`src/rtl/midi_note_parser.sv`:
```
// MIDI receive parser: channel-voice decode with running status, real-time passthrough, channel filter.
// Latency: events/strobes registered one cycle after the rx_valid carrying the completing byte.
// Backpressure: none, one byte per rx_valid strobe is always consumed; MIDI_TIMEOUT_EN adds mid-message abort.
module midi_note_parser #(
    parameter logic [3:0]  CHANNEL        = 4'd0,
    parameter bit          OMNI           = 1'b0,
    parameter int unsigned TIMEOUT_CYCLES = 1_000_000
) (
    input  logic       clk,
    input  logic       rst,
    input  logic [7:0] rx_byte,
    input  logic       rx_valid,
    output logic       note_on,
    output logic       note_off,
    output logic [6:0] note,
    output logic [6:0] velocity,
    output logic [3:0] channel,
    output logic       gate,
    output logic [6:0] gate_note,
    output logic       msg_error
);

    typedef enum logic [1:0] {
        IDLE    = 2'd0,
        WAIT_D1 = 2'd1,
        WAIT_D2 = 2'd2,
        SKIP    = 2'd3
    } state_t;

    state_t     state_q, state_d;
    logic [7:0] status_q, status_d;
    logic [6:0] d1_q, d1_d;

    logic byte_sys, byte_status, byte_data;
    logic one_byte_msg, note_msg, chan_ok;
    logic timeout_hit;
    logic ev_note, ev_on, ev_off, ev_err;

    // F8..FF real-time bytes fall through every class below and leave the parser untouched.
    assign byte_sys     = rx_valid && (rx_byte[7:3] == 5'b11110);
    assign byte_status  = rx_valid && rx_byte[7] && (rx_byte[7:4] != 4'hF);
    assign byte_data    = rx_valid && !rx_byte[7];

    assign one_byte_msg = (status_q[7:5] == 3'b110);
    assign note_msg     = (status_q[7:5] == 3'b100);
    assign chan_ok      = OMNI || (status_q[3:0] == CHANNEL);

`ifdef MIDI_TIMEOUT_EN
    localparam int TW = (TIMEOUT_CYCLES < 2) ? 1 : $clog2(TIMEOUT_CYCLES + 1);

    logic [TW-1:0] timer_q;
    logic          pending_q;
    logic          byte_live;
    logic          timer_run;

    assign byte_live   = rx_valid && (rx_byte[7:3] != 5'b11111);
    assign timer_run   = pending_q && !byte_live;
    assign timeout_hit = timer_run && (timer_q == '0);

    // pending marks a partially received message: status seen, or first of two data bytes held.
    always_ff @(posedge clk) begin
        if (rst) begin
            timer_q   <= '0;
            pending_q <= 1'b0;
        end else if (byte_live) begin
            timer_q   <= TW'(TIMEOUT_CYCLES);
            pending_q <= byte_status ||
                         (byte_data && (state_q == WAIT_D1) && !one_byte_msg);
        end else if (timer_run) begin
            if (timer_q == '0) begin
                pending_q <= 1'b0;
            end else begin
                timer_q <= timer_q - 1'b1;
            end
        end
    end
`else
    logic unused_timeout;
    assign unused_timeout = (TIMEOUT_CYCLES != 0);
    assign timeout_hit    = 1'b0;
`endif

    always_ff @(posedge clk) begin
        if (rst) begin
            state_q  <= IDLE;
            status_q <= '0;
            d1_q     <= '0;
        end else begin
            state_q  <= state_d;
            status_q <= status_d;
            d1_q     <= d1_d;
        end
    end

    always_comb begin
        state_d  = state_q;
        status_d = status_q;
        d1_d     = d1_q;
        if (byte_sys) begin
            state_d  = SKIP;
            status_d = '0;
        end else if (byte_status) begin
            state_d  = WAIT_D1;
            status_d = rx_byte;
        end else if (byte_data) begin
            case (state_q)
                WAIT_D1: begin
                    d1_d = rx_byte[6:0];
                    if (!one_byte_msg) begin
                        state_d = WAIT_D2;
                    end
                end
                WAIT_D2: state_d = WAIT_D1;
                default: state_d = state_q;
            endcase
        end else if (timeout_hit) begin
            state_d = WAIT_D1;
        end
    end

    always_comb begin
        ev_note = 1'b0;
        ev_on   = 1'b0;
        ev_off  = 1'b0;
        ev_err  = 1'b0;
        if (byte_data && (state_q == WAIT_D2) && note_msg && chan_ok) begin
            ev_note = 1'b1;
            // Note On with velocity 0 is the conventional Note Off.
            if (status_q[4] && (rx_byte[6:0] != 7'd0)) begin
                ev_on = 1'b1;
            end else begin
                ev_off = 1'b1;
            end
        end
        if ((byte_data && (state_q == IDLE)) || timeout_hit) begin
            ev_err = 1'b1;
        end
    end

    always_ff @(posedge clk) begin
        if (rst) begin
            note_on   <= 1'b0;
            note_off  <= 1'b0;
            msg_error <= 1'b0;
            note      <= '0;
            velocity  <= '0;
            channel   <= '0;
            gate      <= 1'b0;
            gate_note <= '0;
        end else begin
            note_on   <= ev_on;
            note_off  <= ev_off;
            msg_error <= ev_err;
            if (ev_note) begin
                note     <= d1_q;
                velocity <= rx_byte[6:0];
                channel  <= status_q[3:0];
            end
            // Monophonic: a new note steals the gate; only releasing the sounding note closes it.
            if (ev_on) begin
                gate      <= 1'b1;
                gate_note <= d1_q;
            end else if (ev_off && (d1_q == gate_note)) begin
                gate <= 1'b0;
            end
        end
    end

endmodule

```
`config.mk`:
```
export PLATFORM = asap7
export DESIGN_NAME = midi_note_parser
export DESIGN_NICKNAME = d
export VERILOG_FILES = /design/src/rtl/midi_note_parser.sv
export SDC_FILE = /design/constraint.sdc
export NUM_CORES = 1
export LEC_CHECK = 0
export ABC_AREA = 1
export ABC_CLOCK_PERIOD_IN_PS = 171
export BUFFER_PORTS_ARGS = -buffer_cell BUFx3_ASAP7_75t_R
export CORE_ASPECT_RATIO = 1.5
export CORE_MARGIN = 1.2
export CORE_UTILIZATION = 28
export CORNER = BC
export DETAILED_ROUTE_END_ITERATION = 10
export GPL_TIMING_DRIVEN = 0
export PLACE_DENSITY_LB_ADDON = 0.15
export SYNTH_ARGS = -nofsm -noshare
export SYNTH_HDL_FRONTEND = slang
export SYNTH_SLANG_ARGS = --single-unit
```
`constraint.sdc`:
```
# times in ps, capacitances in fF
create_clock -name clk -period 171 [get_ports clk]
set_input_delay 8.55 -clock clk [delete_from_list [all_inputs] [get_ports clk]]
set_output_delay 8.55 -clock clk [all_outputs]
set_load 5 [all_outputs]
```
==> results of run 1 <==
layout by cell type (no fill, tap or decap):
cell,synthesis,routed
INVx1,47,47
BUFx3,1,46
DFFHQNx1,46,42
NOR2x1,32,31
BUFx2,4,23
AOI211x1,21,21
NAND2x1,20,20
AOI21x1,14,14
NAND3x1,11,11
OAI21x1,10,10
BUFx6f,4,8
OA211x2,7,7
AND3x1,7,7
AND2x2,5,5
NAND2x2,5,5
BUFx4,0,5
INVx2,4,4
XNOR2x2,4,4
DFFHQNx2,0,4
XOR2x2,3,3
NOR2x2,1,2
NOR3x1,2,2
INVx3,1,1
NAND3x2,1,1
BUFx4f,1,1
NOR3x2,1,1
AND4x1,1,1
AO21x1,1,1
INVx5,0,1
BUFx24,0,1
BUFx12,0,1
routing by layer:
| layer | share of wire | global-route usage | wire length [microns] |
|---|---|---|---|
| M3 | 0.52 | 0.100 | 364 |
| M2 | 0.40 | 0.101 | 277 |
| M4 | 0.039 | 0.0137 | 27 |
| M6 | 0 | 0 | 0 |
| M5 | 0.036 | 0.0170 | 25 |
| M7 | 0 | 0 | 0 |
kinds of logic (layout without fill, tap and decap cells):
logic type      count (synthesis)  in the layout  share of synthesized area
compound gates                 53             53                      0.213
buf+inv                        62            138                     0.0995
simple gates                   86             86                      0.267
flops                          46             46                      0.388
xor+xnor                        7              7                     0.0324
flip-flops by register name (all words and copies together), names as in the netlist:
name and flops:
channel 4, note 7, status_q 8, velocity 7, gate 1, note_on 1
d1_q 7, gate_note 7, state_q 2, msg_error 1, note_off 1
worst max path at each step:
stage                 end  slack [ps]   startpoint  depth (start not counted)
3_5_place_dp   channel[1]          -4   state_q[1]                          6
5_1_grt           note[2]           1   state_q[0]                          6
2_1_floorplan     d1_q[3]           8   state_q[1]                          6
4_1_cts           note[2]           1  status_q[5]                          6
6_report          note[1]           8   state_q[0]                          6
3_3_place_gp   channel[1]          -4   state_q[1]                          6
final cells by class:
class,count,area (sq um)
Buffer,10,1.08
Fill cell,615,74.5
Multi-Input combinational cell,146,17.8
Clock inverter,1,0.102
Sequential cell,46,13.5
Inverter,52,2.36
Tap cell,98,2.86
Timing Repair Buffer,68,5.90
Clock buffer,7,1.18
worst max-delay path, delay by kind of cell (launching register included):
family	cells	cell delay (ps)
and+or+nand+nor	4	59
DFF	1	56
buffers and inverters	1	20
AOI/OAI and AO/OA	1	11
metrics by stage:
step / utilization / TNS (ps) / cells / setup WS [ps] / area [sq um]
after global routing: 0.375 / 0 / 428 / 0.966 / 44.8
after global placement: 0.342 / -36.8 / 390 / -3.66 / 40.8
after CTS: 0.367 / 0 / 421 / 1.24 / 43.8
after floorplan: - / 0 / 254 / 7.66 / 34.6
after detailed placement: 0.342 / -33.7 / 390 / -3.68 / 40.8
final: 0.375 / 0 / 428 / 8.09 / 44.8
power groups by stage:
stage / logic (mW) / registers (mW) / clock network [mW]
6_report: 0.131 / 0.431 / 0.341
3_5_place_dp: 0.114 / 0.448 / 0
5_1_grt: 0.138 / 0.432 / 0.358
3_3_place_gp: 0.114 / 0.448 / 0
4_1_cts: 0.130 / 0.431 / 0.347
2_1_floorplan: 0.0902 / 0.446 / 0
repair_timing:
action | in CTS | in global routing
endpoints found under the setup margin | 22 | 18
pin swaps | 2 | 3
hold buffers | 19 | 0
cloned | 0 | 1
setup buffers | 4 | 6
endpoints found under the hold margin | 23 | 0
gates resized for setup | 2 | 6
==> results_dict.tcl, run 1 <==
set metrics [dict create \
    ios 40 \
    whs_ps 0.115 \
    maxSlewHeadroom 0.784 \
    grt_max_degree 16 \
    grt-ovfl-total 0 \
    cts_buffers 5 \
    r2r_slack_ps 8 \
    synth_top_area_cell "DFFHQNx1" \
    status "complete, no violations" \
    drt_iter0_markers 26 \
    synth_area_sq_um 34.6 \
    power_frac_comb 0.145 \
    hold_class "in2reg" \
    whs_path_depth 4 \
    numPortBuffers 38 \
    finalCritPeriodShare 0.953 \
    path_max_fanout 7 \
    synth_common_cells "INVx1 (47), DFFHQNx1 (46), NOR2x1 (32)" \
    arrival_ps 195 \
    start_kind "register" \
    cts.path.max_buffers 2 \
    synth_seq_cells 46 \
    yosysWarningCount 1 \
    cts.sinks 46 \
    core-area_sq_um 119 \
    rsz0062_at_grt "no" \
    dieArea_sq_um 184 \
    totalWireLength_microns 695 \
    synth-seq-area-share 0.388 \
    p_clk_frac 0.378 \
    route.detailed.drc 0 \
    synth-main-ff-cell "DFFHQNx1" \
    die_y_microns 16.0 \
    fmaxAchievable_ghz 6.14 \
    crit_chain "NAND2x2, NOR2x2, NAND3x2, BUFx6f, NOR2x1, AOI211x1" \
    p_sw_frac 0.265 \
    peakVddDrop_mv 6.19 \
    grt_pass1_wl_microns 1110 \
    finalClockSkew_ps 2.92 \
    diodes 0 \
    hpwl_microns 521 \
    end_kind "register" \
    nNetsFinal 340 \
    drv_cap 0 \
    reg2reg_depth 6 \
    p_sw_mw 0.239 \
    rows 49 \
    finalWeightedCongestion 0.532 \
    path_clk_slew_ps 23 \
    worstReg2RegStart "state_q[0]" \
    netlist.area_leader.share 0.388 \
    vias 2235 \
    die_width_microns 11.5 \
    hold_end "velocity[0]" \
    syn_nets 265 \
    grtUsageTotal 0.0480 \
    vias_per_cell 5.22 \
    netlist_instances 254 \
    p_int_mw 0.664 \
    drive_gt1_frac 0.373 \
    p_total_mw 0.903 \
    slew_violations 0 \
    syn_area_per_cell_sq_um 0.136 \
    cp_slowest_cell "DFFHQNx2" \
    synthTopCellsByArea "DFFHQNx1 (39%), AOI211x1 (11%), NOR2x1 (8.1%)" \
    hp-start "rst" \
    worstSkewPairLatency_ps 44 \
    synth.most_common_cell "INVx1" \
    leakagePower_nw 27.7 \
    initial_core_util 0.290 \
    cts_root_buf "BUFx4" \
    firstDrtPassIters 3 \
    cts_htree_levels 2 \
    grt_pass1_vias 2165 \
    ys_types 26 \
    postRouteAntennaNets 0 \
    critPathKind "reg2reg" \
    post_drt_wl_per_cell_microns 1.62 \
    p_per_area_nw_per_um2 20200 \
    worstMarginPinSlew_ps 69.1 \
    seqPwrFrac 0.477 \
    setup_viol 0 \
    cts_tree "done" \
    hold_viol 0 \
    async_reset_ff_frac 0 \
    area_growth_pct 29.4 \
    cp.required_ps 203 \
    critical_path.max_stage_delay_ps 56 \
    r2r_end "note[1]" \
    period_minus_slack_ps 163 \
]
No activity file was read; power rests on OpenSTA's default activity.
==> inputs of run 2 (changes only) <==
--- a/config.mk
+++ b/config.mk
@@ -6,13 +6,13 @@
 export NUM_CORES = 1
 export LEC_CHECK = 0
 export ABC_AREA = 1
-export ABC_CLOCK_PERIOD_IN_PS = 171
-export BUFFER_PORTS_ARGS = -buffer_cell BUFx3_ASAP7_75t_R
+export ABC_CLOCK_PERIOD_IN_PS = 205
 export CORE_ASPECT_RATIO = 1.5
 export CORE_MARGIN = 1.2
 export CORE_UTILIZATION = 28
 export CORNER = BC
 export DETAILED_ROUTE_END_ITERATION = 10
+export DONT_BUFFER_PORTS = 1
 export GPL_TIMING_DRIVEN = 0
 export PLACE_DENSITY_LB_ADDON = 0.15
 export SYNTH_ARGS = -nofsm -noshare
==> constraint.sdc (replaced) <==
# times in ps, capacitances in fF
create_clock -name clk -period 205 [get_ports clk]
set_input_delay 10.25 -clock clk [delete_from_list [all_inputs] [get_ports clk]]
set_output_delay 10.25 -clock clk [all_outputs]
set_load 5 [all_outputs]
==> results_dict.tcl, run 2 (synthesized netlist as in run 1, its figures left out) <==
set metrics [dict create \
    status "complete, no violations" \
    drt_iter0_markers 25 \
    setup_viol 0 \
    mostFrequentLayoutCell "INVx1" \
    maxSlewHeadroom 0.781 \
    crit_top_cell "BUFx2" \
    path_max_fanout 10 \
    hold_class "in2reg" \
    period_minus_slack_ps 193 \
    nNetsFinal 313 \
    crit_chain "NAND2x2, NOR2x2, NAND3x2, BUFx6f, NOR2x1, BUFx2, AOI211x1, BUFx2" \
    leakagePower_nw 23.1 \
    vias_per_cell 5.25 \
    vias 2106 \
    post-cts-setup-buffers 0 \
    largest_reg_flops 8 \
    p_total_mw 0.744 \
    route.detailed.drc 0 \
    finalCritPeriodShare 0.941 \
    start_kind "register" \
    cts_root_buf "BUFx4" \
    initial_core_util 0.290 \
    p_per_area_nw_per_um2 17800 \
    drv_cap 0 \
    path_clk_slew_ps 23 \
    finalClockSkew_ps 3.61 \
    firstDrtPassIters 4 \
    grt-ovfl-total 0 \
    diodes 0 \
    worstMarginPinSlew_ps 70.1 \
    finalWeightedCongestion 0.525 \
    die_width_microns 11.5 \
    totalWireLength_microns 711 \
    dieArea_sq_um 184 \
    grt_pass1_vias 2186 \
    critical_path.max_stage_delay_ps 56 \
    area_growth_pct 20.7 \
    end_kind "register" \
    final_cell_mix "INVx1 (47), BUFx2 (45), DFFHQNx1 (45), NOR2x1 (32), AOI211x1 (21)" \
    cts.sinks 46 \
    drive_gt1_frac 0.304 \
    fmaxAchievable_ghz 5.19 \
    cts_tree "done" \
    die_y_microns 16.0 \
    cp_slowest_cell "DFFHQNx1" \
    tns_ps 0 \
    grt_max_degree 16 \
    postRouteAntennaNets 0 \
    post_drt_wl_per_cell_microns 1.77 \
    worstSkewPairLatency_ps 44 \
    core-area_sq_um 119 \
    arrival_ps 231 \
    rows 49 \
    cts_htree_levels 2 \
    cp.required_ps 243 \
    pre_cts_ws_ps 29.1 \
    cts.path.max_buffers 2 \
    rsz0062_at_grt "no" \
    critPathKind "reg2reg" \
    hold_viol 0 \
    hpwl_microns 525 \
    cts_buffers 5 \
    setup_slack_ps 12.2 \
    peakVddDrop_mv 3.86 \
    grtUsageTotal 0.0491 \
    top_register "status_q" \
    grt_pass1_wl_microns 1140 \
    ios 40 \
    numPortBuffers 0 \
    slew_violations 0 \
]
==> run 2: stage by stage <==
step	hold slack, ps	utilization	cells	cell area, sq um
6_report	1.66	0.350	401	41.7
5_1_grt	0.397	0.350	401	41.7
4_1_cts	0.129	0.349	400	41.7
3_5_place_dp	15.3	0.314	352	37.5
3_3_place_gp	15.4	0.314	352	37.5
2_1_floorplan	14.4	-	254	34.6
==> run 2: routing by layer <==
layer,vias up,GRT usage,wire (microns)
M1,898,-,-
M2,1124,0.0975,274
M3,60,0.105,367
M4,24,0.0163,39
M5,0,0.0176,29
M6,0,0,0
M7,-,0,0
==> run 2: worst max-delay path, delay by kind of cell, from the launching register on <==
| family | cells | cell delay [ps] |
|---|---|---|
| AND/OR/NAND/NOR | 4 | 62 |
| flip-flops | 1 | 56 |
| buffers and inverters | 3 | 54 |
| AO/OA/AOI/OAI | 1 | 10 |
==> run 2: timing repair <==
action | 4_1_cts | 5_1_grt
hold buffers | 40 | 1
setup endpoints to repair | 0 | 2
gates resized for setup | 0 | 1
endpoints found under the hold margin | 25 | 1
==> run 2: path summary, 6_finish.rpt <==
kind              cells after the start  startpoint  slack, ps           to
setup / recovery                      8  state_q[0]         12  velocity[6]
hold / removal                        4         rst          2  velocity[2]
setup reg to reg                      8  state_q[0]         12  velocity[6]
hold reg to reg                       1     note[1]         40      note[1]
==> run 2: area by class of cell <==
| class | instances | area (sq um) |
|---|---|---|
| Clock buffer | 7 | 1.18 |
| Buffer | 10 | 1.08 |
| Tap cell | 98 | 2.86 |
| Inverter | 52 | 2.36 |
| Clock inverter | 1 | 0.102 |
| Fill cell | 595 | 77.6 |
| Multi-Input combinational cell | 146 | 17.7 |
| Timing Repair Buffer | 41 | 2.99 |
| Sequential cell | 46 | 13.4 |
==> run 2: power breakdown <==
group	leakage (nW)	switching (mW)	internal [mW]
logic	14.4	0.0600	0.0387
registers	7.59	0.0115	0.348
clock network	1.15	0.125	0.160
total	23.1	0.196	0.547
